[src/rtl/pipe_pkg.sv]
// Shared pipeline-boundary constants: per-stage payload widths, bubble control words,
// and the bit layout of the control word carried between stages.
package pipe_pkg;

    localparam int unsigned OCC_W = 2;

    localparam int unsigned IFID_DATA_W  = 64;   // PC, INSTR
    localparam int unsigned IFID_CTRL_W  = 1;
    localparam int unsigned IDEX_DATA_W  = 128;  // PC, DATA1, DATA2, IMMEDIATE
    localparam int unsigned IDEX_CTRL_W  = 24;
    localparam int unsigned EXMEM_DATA_W = 96;   // PC, ALU result, DATA2
    localparam int unsigned EXMEM_CTRL_W = 24;
    localparam int unsigned MEMWB_DATA_W = 64;   // ALU result, load data
    localparam int unsigned MEMWB_CTRL_W = 24;

    // Control word layout shared by the ID/EX, EX/MEM and MEM/WB boundaries
    localparam int unsigned CTRL_RD_LSB     = 0;
    localparam int unsigned CTRL_RD_W       = 5;
    localparam int unsigned CTRL_ALU_OP_LSB = 5;
    localparam int unsigned CTRL_ALU_OP_W   = 5;
    localparam int unsigned CTRL_BJ_LSB     = 10;
    localparam int unsigned CTRL_BJ_W       = 4;
    localparam int unsigned CTRL_RW_LSB     = 14;
    localparam int unsigned CTRL_RW_W       = 4;
    localparam int unsigned CTRL_WB_SEL_LSB = 18;
    localparam int unsigned CTRL_WB_SEL_W   = 2;
    localparam int unsigned CTRL_REG_WE_BIT = 20;

    localparam logic [IFID_CTRL_W-1:0]  IFID_BUBBLE_CTRL  = '0;
    localparam logic [IDEX_CTRL_W-1:0]  IDEX_BUBBLE_CTRL  = '0;
    localparam logic [EXMEM_CTRL_W-1:0] EXMEM_BUBBLE_CTRL = '0;
    localparam logic [MEMWB_CTRL_W-1:0] MEMWB_BUBBLE_CTRL = '0;

endpackage

[src/rtl/pipe_slot.sv]
// One valid+data+ctrl holding register; load wins over clear, reset wins over both.
module pipe_slot
    import pipe_pkg::*;
#(
    parameter int unsigned DATA_W = 8,
    parameter int unsigned CTRL_W = 8
) (
    input  logic              CLK,
    input  logic              RESET,
    input  logic              load_i,
    input  logic              clear_i,
    input  logic [DATA_W-1:0] data_i,
    input  logic [CTRL_W-1:0] ctrl_i,
    output logic              valid_o,
    output logic [DATA_W-1:0] data_o,
    output logic [CTRL_W-1:0] ctrl_o
);

    logic              valid_q;
    logic [DATA_W-1:0] data_q;
    logic [CTRL_W-1:0] ctrl_q;

    always_ff @(posedge CLK) begin
        if (RESET) begin
            valid_q <= 1'b0;
            data_q  <= '0;
            ctrl_q  <= '0;
        end else if (load_i) begin
            valid_q <= 1'b1;
            data_q  <= data_i;
            ctrl_q  <= ctrl_i;
        end else if (clear_i) begin
            valid_q <= 1'b0;
        end
    end

    assign valid_o = valid_q;
    assign data_o  = data_q;
    assign ctrl_o  = ctrl_q;

endmodule

[src/rtl/elastic_pipe_reg.sv]
// Elastic valid/ready stage register with optional skid slot, flush-to-bubble and global freeze.
// The head beat always lives in the main slot M; the skid slot S only backs it up.
module elastic_pipe_reg
    import pipe_pkg::*;
#(
    parameter int unsigned DATA_W      = IDEX_DATA_W,
    parameter int unsigned CTRL_W      = IDEX_CTRL_W,
    parameter bit          SKID        = 1'b1,
    parameter              BUBBLE_CTRL = {CTRL_W{1'b0}},
    parameter bit          CLEAR_DATA  = 1'b0
) (
    input  logic              CLK,
    input  logic              RESET,
    input  logic              BUSYWAIT,
    input  logic              FLUSH,
    input  logic              IN_VALID,
    output logic              IN_READY,
    input  logic [DATA_W-1:0] IN_DATA,
    input  logic [CTRL_W-1:0] IN_CTRL,
    output logic              OUT_VALID,
    input  logic              OUT_READY,
    output logic [DATA_W-1:0] OUT_DATA,
    output logic [CTRL_W-1:0] OUT_CTRL,
    output logic [OCC_W-1:0]  OCCUPANCY
);

    if ($bits(BUBBLE_CTRL) != CTRL_W) begin : g_bubble_width_check
        $error("elastic_pipe_reg: BUBBLE_CTRL width does not match CTRL_W");
    end

    logic              m_valid, s_valid;
    logic [DATA_W-1:0] m_data, s_data, m_data_in;
    logic [CTRL_W-1:0] m_ctrl, s_ctrl, m_ctrl_in;
    logic              in_xfer, out_xfer, promote, m_load, m_clear;

    always_comb begin
        if (SKID) IN_READY = !s_valid && !BUSYWAIT;
        else      IN_READY = (!m_valid || OUT_READY) && !BUSYWAIT;
    end

    assign in_xfer  = IN_VALID & IN_READY & ~BUSYWAIT & ~FLUSH;
    assign out_xfer = m_valid & OUT_READY & ~BUSYWAIT & ~FLUSH;

    // A consumed head is refilled from S first to keep ordering; otherwise from the input
    assign promote   = out_xfer & s_valid;
    assign m_load    = promote | (in_xfer & (~m_valid | out_xfer));
    assign m_clear   = FLUSH | (out_xfer & ~m_load);
    assign m_data_in = promote ? s_data : IN_DATA;
    assign m_ctrl_in = promote ? s_ctrl : IN_CTRL;

    pipe_slot #(
        .DATA_W (DATA_W),
        .CTRL_W (CTRL_W)
    ) u_main (
        .CLK     (CLK),
        .RESET   (RESET),
        .load_i  (m_load),
        .clear_i (m_clear),
        .data_i  (m_data_in),
        .ctrl_i  (m_ctrl_in),
        .valid_o (m_valid),
        .data_o  (m_data),
        .ctrl_o  (m_ctrl)
    );

    if (SKID) begin : g_skid
        logic s_load, s_clear;

        assign s_load  = in_xfer & m_valid & ~out_xfer;
        assign s_clear = FLUSH | promote;

        pipe_slot #(
            .DATA_W (DATA_W),
            .CTRL_W (CTRL_W)
        ) u_skid (
            .CLK     (CLK),
            .RESET   (RESET),
            .load_i  (s_load),
            .clear_i (s_clear),
            .data_i  (IN_DATA),
            .ctrl_i  (IN_CTRL),
            .valid_o (s_valid),
            .data_o  (s_data),
            .ctrl_o  (s_ctrl)
        );
    end else begin : g_no_skid
        assign s_valid = 1'b0;
        assign s_data  = '0;
        assign s_ctrl  = '0;
    end

    assign OUT_VALID = m_valid;
    assign OUT_CTRL  = m_valid ? m_ctrl : BUBBLE_CTRL;
    assign OUT_DATA  = (CLEAR_DATA && !m_valid) ? '0 : m_data;
    assign OCCUPANCY = {1'b0, m_valid} + {1'b0, s_valid};

endmodule
[config.mk]
export PLATFORM = ihp-sg13g2
export DESIGN_NAME = elastic_pipe_reg
export DESIGN_NICKNAME = d
export VERILOG_FILES = /design/src/rtl/pipe_pkg.sv /design/src/rtl/pipe_slot.sv /design/src/rtl/elastic_pipe_reg.sv
export SDC_FILE = /design/constraint.sdc
export NUM_CORES = 1
export LEC_CHECK = 0
export BUFFER_PORTS_ARGS = -buffer_cell sg13g2_buf_2
export CAP_MARGIN = 20
export CORE_UTILIZATION = 45
export CTS_CLUSTER_SIZE = 7
export DETAILED_ROUTE_END_ITERATION = 10
export HOLD_SLACK_MARGIN = 0.02
export PLACE_DENSITY_LB_ADDON = 0.15
export SYNTH_ARGS = -nofsm -noshare
export SYNTH_HDL_FRONTEND = slang
export SYNTH_HIERARCHICAL = 1
export SYNTH_SLANG_ARGS = --single-unit
[constraint.sdc]
create_clock -name CLK -period 4 [get_ports CLK]
set_clock_uncertainty 0.2 [all_clocks]
set_input_delay 0.4 -clock CLK [delete_from_list [all_inputs] [get_ports CLK]]
set_output_delay 0.4 -clock CLK [all_outputs]
set_load 0.01 [all_outputs]
== Word level (Yosys, flattened, before mapping) ==
Index checks and enable logic that the tools add are counted.

* Logic and storage cells: 39
* Memory bits (read-only): 0
* Input port bits: 158
* Memories kept: 0
* Output and inout port bits: 156
* Bits in registers: 306
* Memory bits (writable): 0
* Latch bits: 0

* Magnitude comparators: 0
* Mux-type cells: 7
* Multipliers: 0
* Bitwise gates (word level): 20
* Equality and inequality tests: 0
* Reduce and logical (&&, ||, !) cells: 5
* Shifts and indexed selects: 0
* Add/subtract/negate cells: 1
* Div/mod/pow operators: 0

{| class="wikitable"
|+ Operator list
! cell !! count
|-
| $mux W128 || 1
|-
| $mux W24 || 2
|-
| $and A1 B1 Y1 || 11
|-
| $not A1 Y1 || 5
|-
| $mux W1 || 4
|-
| $or A1 B1 Y1 || 4
|-
| $reduce_bool A2 Y1 || 2
|-
| $add A1 B1 Y2 || 1
|-
| $logic_not A1 Y1 || 2
|-
| $logic_and A1 B1 Y1 || 1
|}

== Depth between registers and ports, before layout ==
Gate-level depths: netlist (run 1).

* Depth after elaboration: 12
* Mapped depth: 9

== Modules after synthesis ==
The synthesis (run 1) kept the hierarchy.

{| class="wikitable"
|+ Modules (own cells, without submodules)
! module !! cells each !! area each (sq um) !! times used
|-
| pipe_slot || 664 || 12341.5 || 2
|-
| elastic_pipe_reg || 210 || 3402.0 || 1
|}

== Least setup slack after synthesis (run 1) ==
No wires, ideal clock.

* Path kind: register to register
* Start point: register u_main.valid_q (netlist: u_main/valid_o)
* End point: register u_main.data_q[18] (netlist: u_main/data_o[18])
* Data arrival time: 1.252 ns
* Path buffers: 4
* Required time: 3.674 ns
* Period minus slack after synthesis: 1.578 ns
* Setup slack: 2.422 ns
* Stages on the path, launching flop included: 10
* Library setup time: 0.126 ns
* Cells stage by stage: dfrbpq_1 -> buf_1 -> and2_1 -> a21oi_1 -> nor4_1 -> buf_16 -> buf_16 -> buf_8 -> nand2b_1 -> a21oi_1

* Word-level cells in the longest chain between the ends: 6
* Elaborated cells on any way between the ends: 9
* Those cells by class: mux (1); bitwise (8)

{| class="wikitable"
|+ RTL lines
! item !! line !! text
|-
| start, declared || pipe_slot.sv:19 || <nowiki>logic valid_q;</nowiki>
|-
| start signal, assigned || pipe_slot.sv:25 || <nowiki>valid_q <= 1'b0;</nowiki>
|-
| start signal, assigned || pipe_slot.sv:29 || <nowiki>valid_q <= 1'b1;</nowiki>
|-
| start signal, assigned || pipe_slot.sv:33 || <nowiki>valid_q <= 1'b0;</nowiki>
|-
| $and A1 B1 Y1 (3 in series) || elastic_pipe_reg.sv:42 || <nowiki>assign out_xfer = m_valid & OUT_READY & ~BUSYWAIT & ~FLUSH;</nowiki>
|-
| $or A1 B1 Y1 || elastic_pipe_reg.sv:46 || <nowiki>assign m_load = promote | (in_xfer & (~m_valid | out_xfer));</nowiki>
|-
| $and A1 B1 Y1 || elastic_pipe_reg.sv:46 ||
|-
| $or A1 B1 Y1 * || elastic_pipe_reg.sv:46 ||
|-
| named net m_load || elastic_pipe_reg.sv:34 || <nowiki>logic in_xfer, out_xfer, promote, m_load, m_clear;</nowiki>
|-
| end signal, assigned || pipe_slot.sv:30 || <nowiki>data_q <= data_i;</nowiki>
|-
| end, declared || pipe_slot.sv:20 || <nowiki>logic [DATA_W-1:0] data_q;</nowiki>
|}

Mark *: on every way through the listed nets, which the timed path passes. The rest lies on a longest branch.
A chain may end at the register's enable or synchronous reset.

== Worst setup path in the final report (run 1) ==
* Start point: register u_main.valid_q (netlist: u_main/valid_o)
* End point: register u_main.data_q[38] (netlist: u_main/data_o[38])

Same word-level chain as after synthesis.

==> results.cfg, run 1 <==
[run_status]
status = finished clean

[timing]
hold_ws_ps = 66.4
finalSetupViolations = 0
slew_viol_final = 0
rsz0062_at_grt = no
drv_fanout = 0
fmax_mhz = 436
finalCritPeriodShare_pct = 57.3
relSlewSlack_pct = 82.0
hold_viol = 0
finalCriticalPeriod_ps = 2290
finalSetupTns_ps = 0
max_slew.worst_pin.slew_ps = 452
fin_ws_ps = 1710

[grt]
grt_pass1_wl_um = 85100
grt_util_metal3_pct = 14.7
grt_pass1_vias = 12800
grt_overflow = 0
busiest_layer = Metal2
grt.total_usage_pct = 8.76
metal2_usage_pct = 20.9
grt_start_max_net_pins = 9
antenna_found_initial = 0
use_metal4_pct = 0

[logic_synthesis]
yosysSeqAreaShare_pct = 53.4
synth.largest_area_cell = dfrbpq_1
syn_area_per_cell_um2 = 18.3
netlist.area_leader.share_pct = 53.4
synthesis.area_mm2 = 0.0281
syn_inst = 1538
ys_ff_latch = 306
yosys_warnings = 5
yosys-top-cells-area = dfrbpq_1 53%, a21oi_1 9.9%, nand2b_1 9.9%
synth.distinct_cells = 21

[route]
wire_per_inst_um = 24.3
drt_iter0_markers = 540
antenna_left = 0
vias_per_cell = 5.23
wirelength_um = 55400
drc = 0
num_vias = 11900
first_pass_iters = 5

[power_and_ir_drop]
vdd_ir_drop_max_mv = 4.87
p_leak_nw = 1840
power.internal_mw = 6.26
p_comb_share_pct = 4.4
p_per_area_mw_per_mm2 = 214
power_mw = 7.41
switching_share_pct = 15.5
p_switching_mw = 1.15
seq_power_share_pct = 57.1
clkPwrFrac_pct = 38.5

[layout]
nets = 2430
layoutNonFillerInstCount = 2275
area.growth.synth_to_final_pct = 23.4
drive_gt1_share_pct = 16.4
n_antenna_cell = 0

[worst_setup_path]
cp.required_ps = 4000
crit_path_end_kind = register
critPathSlowestCell = nor4_1
r2r_slack_ps = 1710
critPathTopFamily = buffers and inverters
reg2reg_to = u_main/data_o[38]
reg2regPathDepth = 11
slowest_delay_ps = 290
path_cells = buf_1, and2_1, a21oi_1, nor4_1, buf_1, buf_1, buf_1, buf_1, buf_1, nand2b_1, a21oi_1
arrival_ps = 2290
start_kind = register
cp_common_cell = buf_1
critPathMaxFanout = 8
path_buf_inv = 6
critical_path_class = register to register
r2r_start = u_main/valid_o

[cts]
ctsLongestPathBuffers = 3
clock_latency_ps = 320
cts_tree = done
cts_max_level = 3
clk_transition_reported_paths_ps = 30
clkSinkCount = 306
cts_made_buffers = 53
root_buffer = buf_8
post-cts-setup-buffers = 0

[worst_hold_path]
min_to = g_skid.u_skid/data_o[120]
min-delay-start = IN_DATA[120]
hold_class = primary input to register
whs_path_depth = 3

[floorplan]
die_x_um = 285
initial_utilization_pct = 45.9
dieArea_mm2 = 0.0811
nWellTaps = 0
rows = 65
die_y_um = 285
core_mm2 = 0.0612
io_pins = 314

[placement]
place_ws_ps = 1630
dpl.hpwl_um = 44100
gp_congestion = 0.526
dpl.cell_count = 2216
io_buffers = 313

[flow_run]
drv.max_cap_violation_count = 0
[tightest hold or removal path, stage by stage]
cell and delay [ps]:
buf_2 60, nand2_1 40, a21oi_1 50
[per-stage QoR]
stage	util, %	area, um2
after detailed placement	52.7	32300
final	56.6	34700
after floorplan	-	30300
after global routing	56.6	34700
after CTS	56.6	34700
after global placement	52.7	32300
[area by class of cell]
class / count / area [um2]
sequential: 306 / 15000
fill: 3388 / 26500
clock buffer: 57 / 2390
clock inverter: 1 / 7.26
multi-input combinational: 1104 / 10900
timing repair buffer: 497 / 4190
inverter: 4 / 21.8
tie: 306 / 2220
[how the worst max path moves through the flow]
stage	startpoint	endpoint	slack, ps	depth (start not counted)
floorplan	u_main/valid_o	u_main/data_o[18]	2420	9
global placement	BUSYWAIT	u_main/data_o[49]	1650	9
detailed placement	BUSYWAIT	u_main/data_o[44]	1630	9
CTS	u_main/valid_o	u_main/data_o[38]	1660	11
global route	u_main/valid_o	u_main/data_o[38]	1450	11
finish	u_main/valid_o	u_main/data_o[38]	1710	11
[state kept, by name, summed over array words and instances (netlist names)]
register / count
u_main/ctrl_o: 24
g_skid.u_skid/valid_o: 1
u_main/valid_o: 1
g_skid.u_skid/data_o: 128
u_main/data_o: 128
g_skid.u_skid/ctrl_o: 24
[synthesized netlist by cell type (all sizes together)]
master and n:
nand4 1, a21oi 307, and2 25, dfrbpq 306, inv 4, nand2b 306, nand3 1, o21ai 1
nor4 1, buf 122, nand2 305, nor2b 1, xor2 1, and4 1, mux2 152, nor2 2
tiehi 2
[logic make-up (layout without fill, tap and decap cells)]
family / count (synthesis) / in the layout / synth area share [%]
xor gates and xnor gates: 1 / 1 / 0.0517
DFF: 306 / 306 / 53.4
buffers and inverters: 126 / 559 / 7.93
other: 2 / 306 / 0.0517
muxes: 152 / 152 / 9.82
and+or+nand+nor: 643 / 643 / 18.8
AOI/OAI and AO/OA: 308 / 308 / 9.95
[layout by cell type, fill, tap and decap left out, drive strengths merged]
master / instances
a21oi: 307
and2: 25
and4: 1
buf: 553
dfrbpq: 306
dlygate4sd3: 1
inv: 5
mux2: 152
nand2: 305
nand2b: 306
nand3: 1
nand4: 1
nor2: 2
nor2b: 1
nor4: 1
o21ai: 1
tiehi: 306
xor2: 1
[metal layers]
metal	routed length (um)	vias up	part of all wire [%]
Metal1	-	6474	-
Metal2	29300	5325	53
Metal3	25500	95	46
Metal4	658	0	1.2
Metal5	0	-	0
[what timing repair did]
| item | CTS | global route |
|---|---|---|
| endpoints found under the hold margin | 0 | 1 |
| hold buffers | 0 | 1 |
| resized for setup | 0 | 0 |
[power groups by stage]
| stage | clock, mW | combinational (mW) | sequential [mW] |
|---|---|---|---|
| 5_1_grt | 3.00 | 0.365 | 4.23 |
| 3_3_place_gp | 0 | 0.322 | 4.27 |
| 4_1_cts | 2.89 | 0.325 | 4.23 |
| 2_1_floorplan | 0 | 0.198 | 4.27 |
| 6_report | 2.85 | 0.327 | 4.23 |
| 3_5_place_dp | 0 | 0.323 | 4.27 |
No activity file was read; power rests on OpenSTA's default activity.
==> run 2, diff against run 1 <==
--- a/config.mk
+++ b/config.mk
@@ -5,6 +5,7 @@
 export SDC_FILE = /design/constraint.sdc
 export NUM_CORES = 1
 export LEC_CHECK = 0
+export ABC_AREA = 1
 export BUFFER_PORTS_ARGS = -buffer_cell sg13g2_buf_2
 export CAP_MARGIN = 20
 export CORE_UTILIZATION = 45
==> constraint.sdc (replaced) <==
create_clock -name CLK -period 2.2 [get_ports CLK]
set_clock_uncertainty 0.2 [all_clocks]
set_input_delay 0.22 -clock CLK [delete_from_list [all_inputs] [get_ports CLK]]
set_output_delay 0.22 -clock CLK [all_outputs]
set_load 0.01 [all_outputs]
==> run 2 against run 1 <==
Effect of this change:
- power rose by 89%
- first-iteration DRC count rose by 46%
- synthesized cell count rose by 25%
- global-route usage rose by 1.5 points
- via count rose by 27%
- combinational power rose to 3.0 times the previous value
- design area rose by 16%
- sequential share of layout area fell by 6.0 points
- core utilization rose by 3.3 points
- critical path type is now primary input to register
- critical endpoint is now g_skid.u_skid/data_o[29]
- highest routed layer unchanged
==> results.cfg, run 2 <==
[worst_setup_path]
crit_path_end_kind = register
crit_path_end = g_skid.u_skid/data_o[29]
arrival_ps = 2140
critPathMaxFanout = 7
path_cells = dlygate4sd3_1, buf_2, inv_1, nand2_1, nor2_1, nor2b_1, nor2b_1, buf_4, buf_1, nor2_1, nor3_1, dlygate4sd3_1
reg2reg_to = g_skid.u_skid/data_o[29]
r2r_start = g_skid.u_skid/valid_o
slowest_delay_ps = 390
cp.required_ps = 2210
critical_path_class = primary input to register
r2r_slack_ps = 150
critPathLaunch = FLUSH
reg2regPathDepth = 8
critPathSlowestCell = dlygate4sd3_1
start_kind = primary input

[cts]
clock_latency_ps = 330
post-cts-setup-buffers = 0
clk_transition_reported_paths_ps = 20
clkSinkCount = 306
cts_tree = done
root_buffer = buf_8
cts_max_level = 3
ctsLongestPathBuffers = 3
cts_made_buffers = 53

[route]
metal2Wirelength_um = 38700
drc = 0
wl_metal4_um = 1230
wirelength_um = 69600
num_vias = 15100
wl_metal3_um = 29700
vias_per_cell = 5.29
first_pass_iters = 5
antenna_left = 0
drt_iter0_markers = 788
wire_per_inst_um = 24.4

[logic_synthesis]
yosysMostFrequentCell = nor2_1
yosysSeqAreaShare_pct = 48.7
syn_area_per_cell_um2 = 16.0
yosys-top-cells-area = dfrbpq_1 49%, nor2_1 11%, nand2_1 7.9%
synth-main-ff-cell = dfrbpq_1
synth.distinct_cells = 21
synthesis.area_mm2 = 0.0308
yosys_warnings = 5
synth.largest_area_cell = dfrbpq_1
synthTopCellsByCount = 472 x nor2_1, 335 x nand2_1, 306 x dfrbpq_1
syn_inst = 1927
ys_ff_latch = 306
netlist.area_leader.share_pct = 48.7

[floorplan]
rows = 68
io_pins = 314
dieArea_mm2 = 0.0880
initial_utilization_pct = 45.9
core_mm2 = 0.0671
die_x_um = 297
nWellTaps = 0
die_y_um = 297

[layout]
nets = 3014
fillers = 3625
finalInstanceArea_mm2 = 0.0402
final_cell_mix = 472 x nor2_1, 335 x nand2_1, 331 x buf_2, 306 x dfrbpq_1, 306 x tiehi
final_core_util_pct = 60.0
n_antenna_cell = 0
mostFrequentLayoutCell = nor2_1
drive_gt1_share_pct = 23.9
area.growth.synth_to_final_pct = 30.6

[timing]
finalCritPeriodShare_pct = 96.4
drv_fanout = 0
fmax_mhz = 472
relSlewSlack_pct = 86.2
rsz0062_at_grt = no
hold_viol = 0
max_slew.worst_pin.slew_ps = 345
finalSetupTns_ps = 0
slew_viol_final = 0
finalSetupViolations = 0
finalCriticalPeriod_ps = 2120
hold_ws_ps = 97.3

[grt]
grt_pass1_wl_um = 109000
grt_start_max_net_pins = 9
antenna_found_initial = 0
grt.total_usage_pct = 10.3
grt_overflow = 0
grt_pass1_vias = 16200

[placement]
postPlaceCellArea_mm2 = 0.0353
gp_congestion = 0.530
dpl.hpwl_um = 54200
io_buffers = 313

[power_and_ir_drop]
p_leak_nw = 1920
p_per_area_mw_per_mm2 = 348
vdd_ir_drop_max_mv = 17.8

[run_status]
status = finished clean

[worst_hold_path]
hold_class = primary input to register

[flow_run]
drv.max_cap_violation_count = 0
[run 2: changes by cell type after synthesis, sizes merged, moves of 31 or more]
cell	change
nor2	+610
nand2b	-306
a21oi	-304
nor3	+304
mux2	-152
nand4	+151
buf	+51
nand2	+31
[run 2: metal layers]
layer / share of wire, % / vias up / track usage, %
Metal5: 0 / - / 0
Metal4: 1.8 / 0 / 0.0970
Metal3: 43 / 222 / 16.0
Metal2: 56 / 6791 / 26.0
Metal1: - / 8114 / -
[run 2: repair_timing]
| item | CTS | global route |
|---|---|---|
| hold buffers | 155 | 0 |
| hold endpoints to repair | 306 | 0 |
| resized for setup | 0 | 0 |
[run 2: cell families after synthesis]
| family | synth area share (%) |
|---|---|
| AND/OR/NAND/NOR | 41.7 |
| XOR/XNOR | 0.0471 |
| AO/OA/AOI/OAI | 0.0883 |
| flip-flops | 48.7 |
| buffers and inverters | 9.43 |
| other | 0.0471 |
[run 2: worst min path at each step]
stage	start	end	slack [ps]	cells after the start
after floorplan	g_skid.u_skid/valid_o	g_skid.u_skid/valid_o	70	2
after global placement	g_skid.u_skid/data_o[40]	g_skid.u_skid/data_o[40]	90	2
after detailed placement	g_skid.u_skid/data_o[30]	g_skid.u_skid/data_o[30]	100	2
after CTS	OUT_READY	u_main/ctrl_o[8]	60	7
after global routing	OUT_READY	u_main/ctrl_o[8]	80	7
final	OUT_READY	u_main/ctrl_o[8]	100	7
[run 2: power breakdown]
group	switching (mW)	internal, mW	total, mW
Combinational	0.541	0.450	0.991
Clock	1.77	3.45	5.22
Sequential	0.0589	7.74	7.80
Total	2.37	11.6	14.0
[run 2: cell type report]
type / instances / area [um2] / area share (%)
clock buffer: 57 / 2390 / 5.94
tie: 306 / 2220 / 5.52
clock inverter: 1 / 7.26 / 0.0180
sequential: 306 / 15000 / 37.2
timing repair buffer: 743 / 7530 / 18.7
inverter: 34 / 216 / 0.536
multi-input combinational: 1412 / 12900 / 32.0
[run 2: worst max-delay path, delay by kind of cell]
| family | cells | cell delay, ps |
|---|---|---|
| simple gates | 6 | 640 |
| buf+inv | 6 | 1270 |
[run 2: metrics by stage]
stage          power [mW]  std cells  setup WS, ps
2_1_floorplan        8.35       2231           540
4_1_cts              14.1       2859           143
3_5_place_dp         8.67       2646           232
5_1_grt              14.4       2859          17.5
3_3_place_gp         8.66       2646           272
6_report             14.0       2859          79.6
==> run 3, diff against run 2 <==
--- a/config.mk
+++ b/config.mk
@@ -8,7 +8,7 @@
 export ABC_AREA = 1
 export BUFFER_PORTS_ARGS = -buffer_cell sg13g2_buf_2
 export CAP_MARGIN = 20
-export CORE_UTILIZATION = 45
+export CORE_UTILIZATION = 40
 export CTS_CLUSTER_SIZE = 7
 export DETAILED_ROUTE_END_ITERATION = 10
 export HOLD_SLACK_MARGIN = 0.02
==> run 3 against run 2 <==
Effect of this change:
- sequential power hardly changed
- power decreased by 0.11%
- count of clock-buffer cells in the layout unchanged
- clock power about the same
- non-clock buffer count is 9 higher
- critical endpoint is now u_main/data_o[85]
- highest routed layer unchanged
==> results.cfg, run 3 (synthesis gave the netlist of run 2 again) <==
[route]
antenna_left = 0
num_vias = 15000
drc = 0
vias_per_cell = 5.23
first_pass_iters = 5
wire_per_inst_um = 24.7
drt_iter0_markers = 587
wirelength_um = 70700

[worst_setup_path]
critical_path_class = primary input to register
arrival_ps = 2090
critPathMaxFanout = 8
start_kind = primary input
cp.required_ps = 2190
crit_path_end_kind = register

[timing]
relSlewSlack_pct = 86.6
finalCriticalPeriod_ps = 2090
rsz0062_at_grt = no
hold_viol = 0
slew_viol_final = 0
finalSetupTns_ps = 0
fmax_mhz = 478
fin_ws_ps = 107
max_slew.worst_pin.slew_ps = 336
finalSetupViolations = 0
finalCritPeriodShare_pct = 95.1
drv_fanout = 0

[layout]
final_cell_mix = 472 x nor2_1, 335 x nand2_1, 334 x buf_2, 306 x dfrbpq_1, 306 x tiehi
nets = 3023
area.growth.synth_to_final_pct = 30.8
drive_gt1_share_pct = 23.9
fillers = 4395
n_antenna_cell = 0
mostFrequentLayoutCell = nor2_1

[run_status]
status = finished clean

[cts]
clkSinkCount = 306
cts_max_level = 3
ctsLongestPathBuffers = 3
cts_made_buffers = 53
root_buffer = buf_8
cts_tree = done
clock_latency_ps = 330
clk_transition_reported_paths_ps = 30

[power_and_ir_drop]
p_leak_nw = 2490
p_per_area_mw_per_mm2 = 347
vdd_ir_drop_max_mv = 40.7

[grt]
grt_start_max_net_pins = 9
grt.total_usage_pct = 9.34
grt_overflow = 0
grt_pass1_vias = 16000
grt_pass1_wl_um = 109000
antenna_found_initial = 0

[floorplan]
initial_utilization_pct = 40.3
dieArea_mm2 = 0.0977
io_pins = 314
rows = 73
die_y_um = 313
die_x_um = 313
nWellTaps = 0
core_mm2 = 0.0764

[placement]
dpl.hpwl_um = 55500
place_ws_ps = 47.8
io_buffers = 313
gp_congestion = 0.537

[flow_run]
drv.max_cap_violation_count = 0

[worst_hold_path]
hold_class = register to register
==> run 3: cell types whose count changed in the layout (fill, tap and decap cells not counted), sizes merged <==
cell | before | now
dlygate4sd3 | 155 | 154
buf | 645 | 655
==> run 3: final cells by class <==
class,count,area [um2],share of cell area (%)
clock buffer,57,2390,5.93
inverter,34,216,0.536
multi-input combinational,1412,12900,32.0
timing repair buffer,752,7570,18.8
clock inverter,1,7.26,0.0180
sequential,306,15000,37.2
tie,306,2220,5.51
==> run 3: critical path, stage by stage <==
cell	delay, ps
dlygate4sd3_1	360
buf_2	80
nor2_1	110
buf_1	220
buf_1	190
buf_1	190
buf_1	200
buf_1	180
nand4_1	130
nand2_1	70
nor2_2	50
nor3_2	80
==> run 3: what timing repair did <==
item,in CTS,in global routing
endpoints found under the hold margin,303,0
gates resized for setup,2,2
endpoints found under the setup margin,1,34
setup buffers,0,1
pin swaps,0,0
hold buffers,154,0
==> run 3: per-stage QoR <==
stage	power [mW]	hold slack [ps]	util [%]	instance area (um2)	std cells
floorplan	8.35	72.2	-	33000	2231
global placement	8.67	92.4	46.2	35300	2652
detailed placement	8.68	96.8	46.3	35400	2655
CTS	14.1	103	52.7	40300	2867
global route	14.4	114	52.7	40300	2868
finish	14.0	103	52.7	40300	2868
==> run 3: worst paths after layout <==
| check | startpoint | endpoint | slack (ps) | cells past startpoint |
|---|---|---|---|---|
| worst max-delay path | FLUSH | u_main/data_o[85] | 110 | 12 |
| worst min register to register | u_main/data_o[37] | u_main/data_o[37] | 100 | 2 |
| worst min-delay path | u_main/data_o[37] | u_main/data_o[37] | 100 | 2 |
| worst max register to register | u_main/valid_o | g_skid.u_skid/data_o[24] | 290 | 10 |
==> run 3: power breakdown <==
part	total (mW)	switching (mW)	internal, mW
sequential	7.81	0.0620	7.74
clock	5.20	1.75	3.45
combinational	0.990	0.541	0.448
total	14.0	2.35	11.6
==> run 3: metal layers <==
metal   wire length, um  global-route usage [%]
Metal2            38100                    22.9
Metal3            31600                    15.1
Metal4              954                  0.0391
Metal5                0                       0
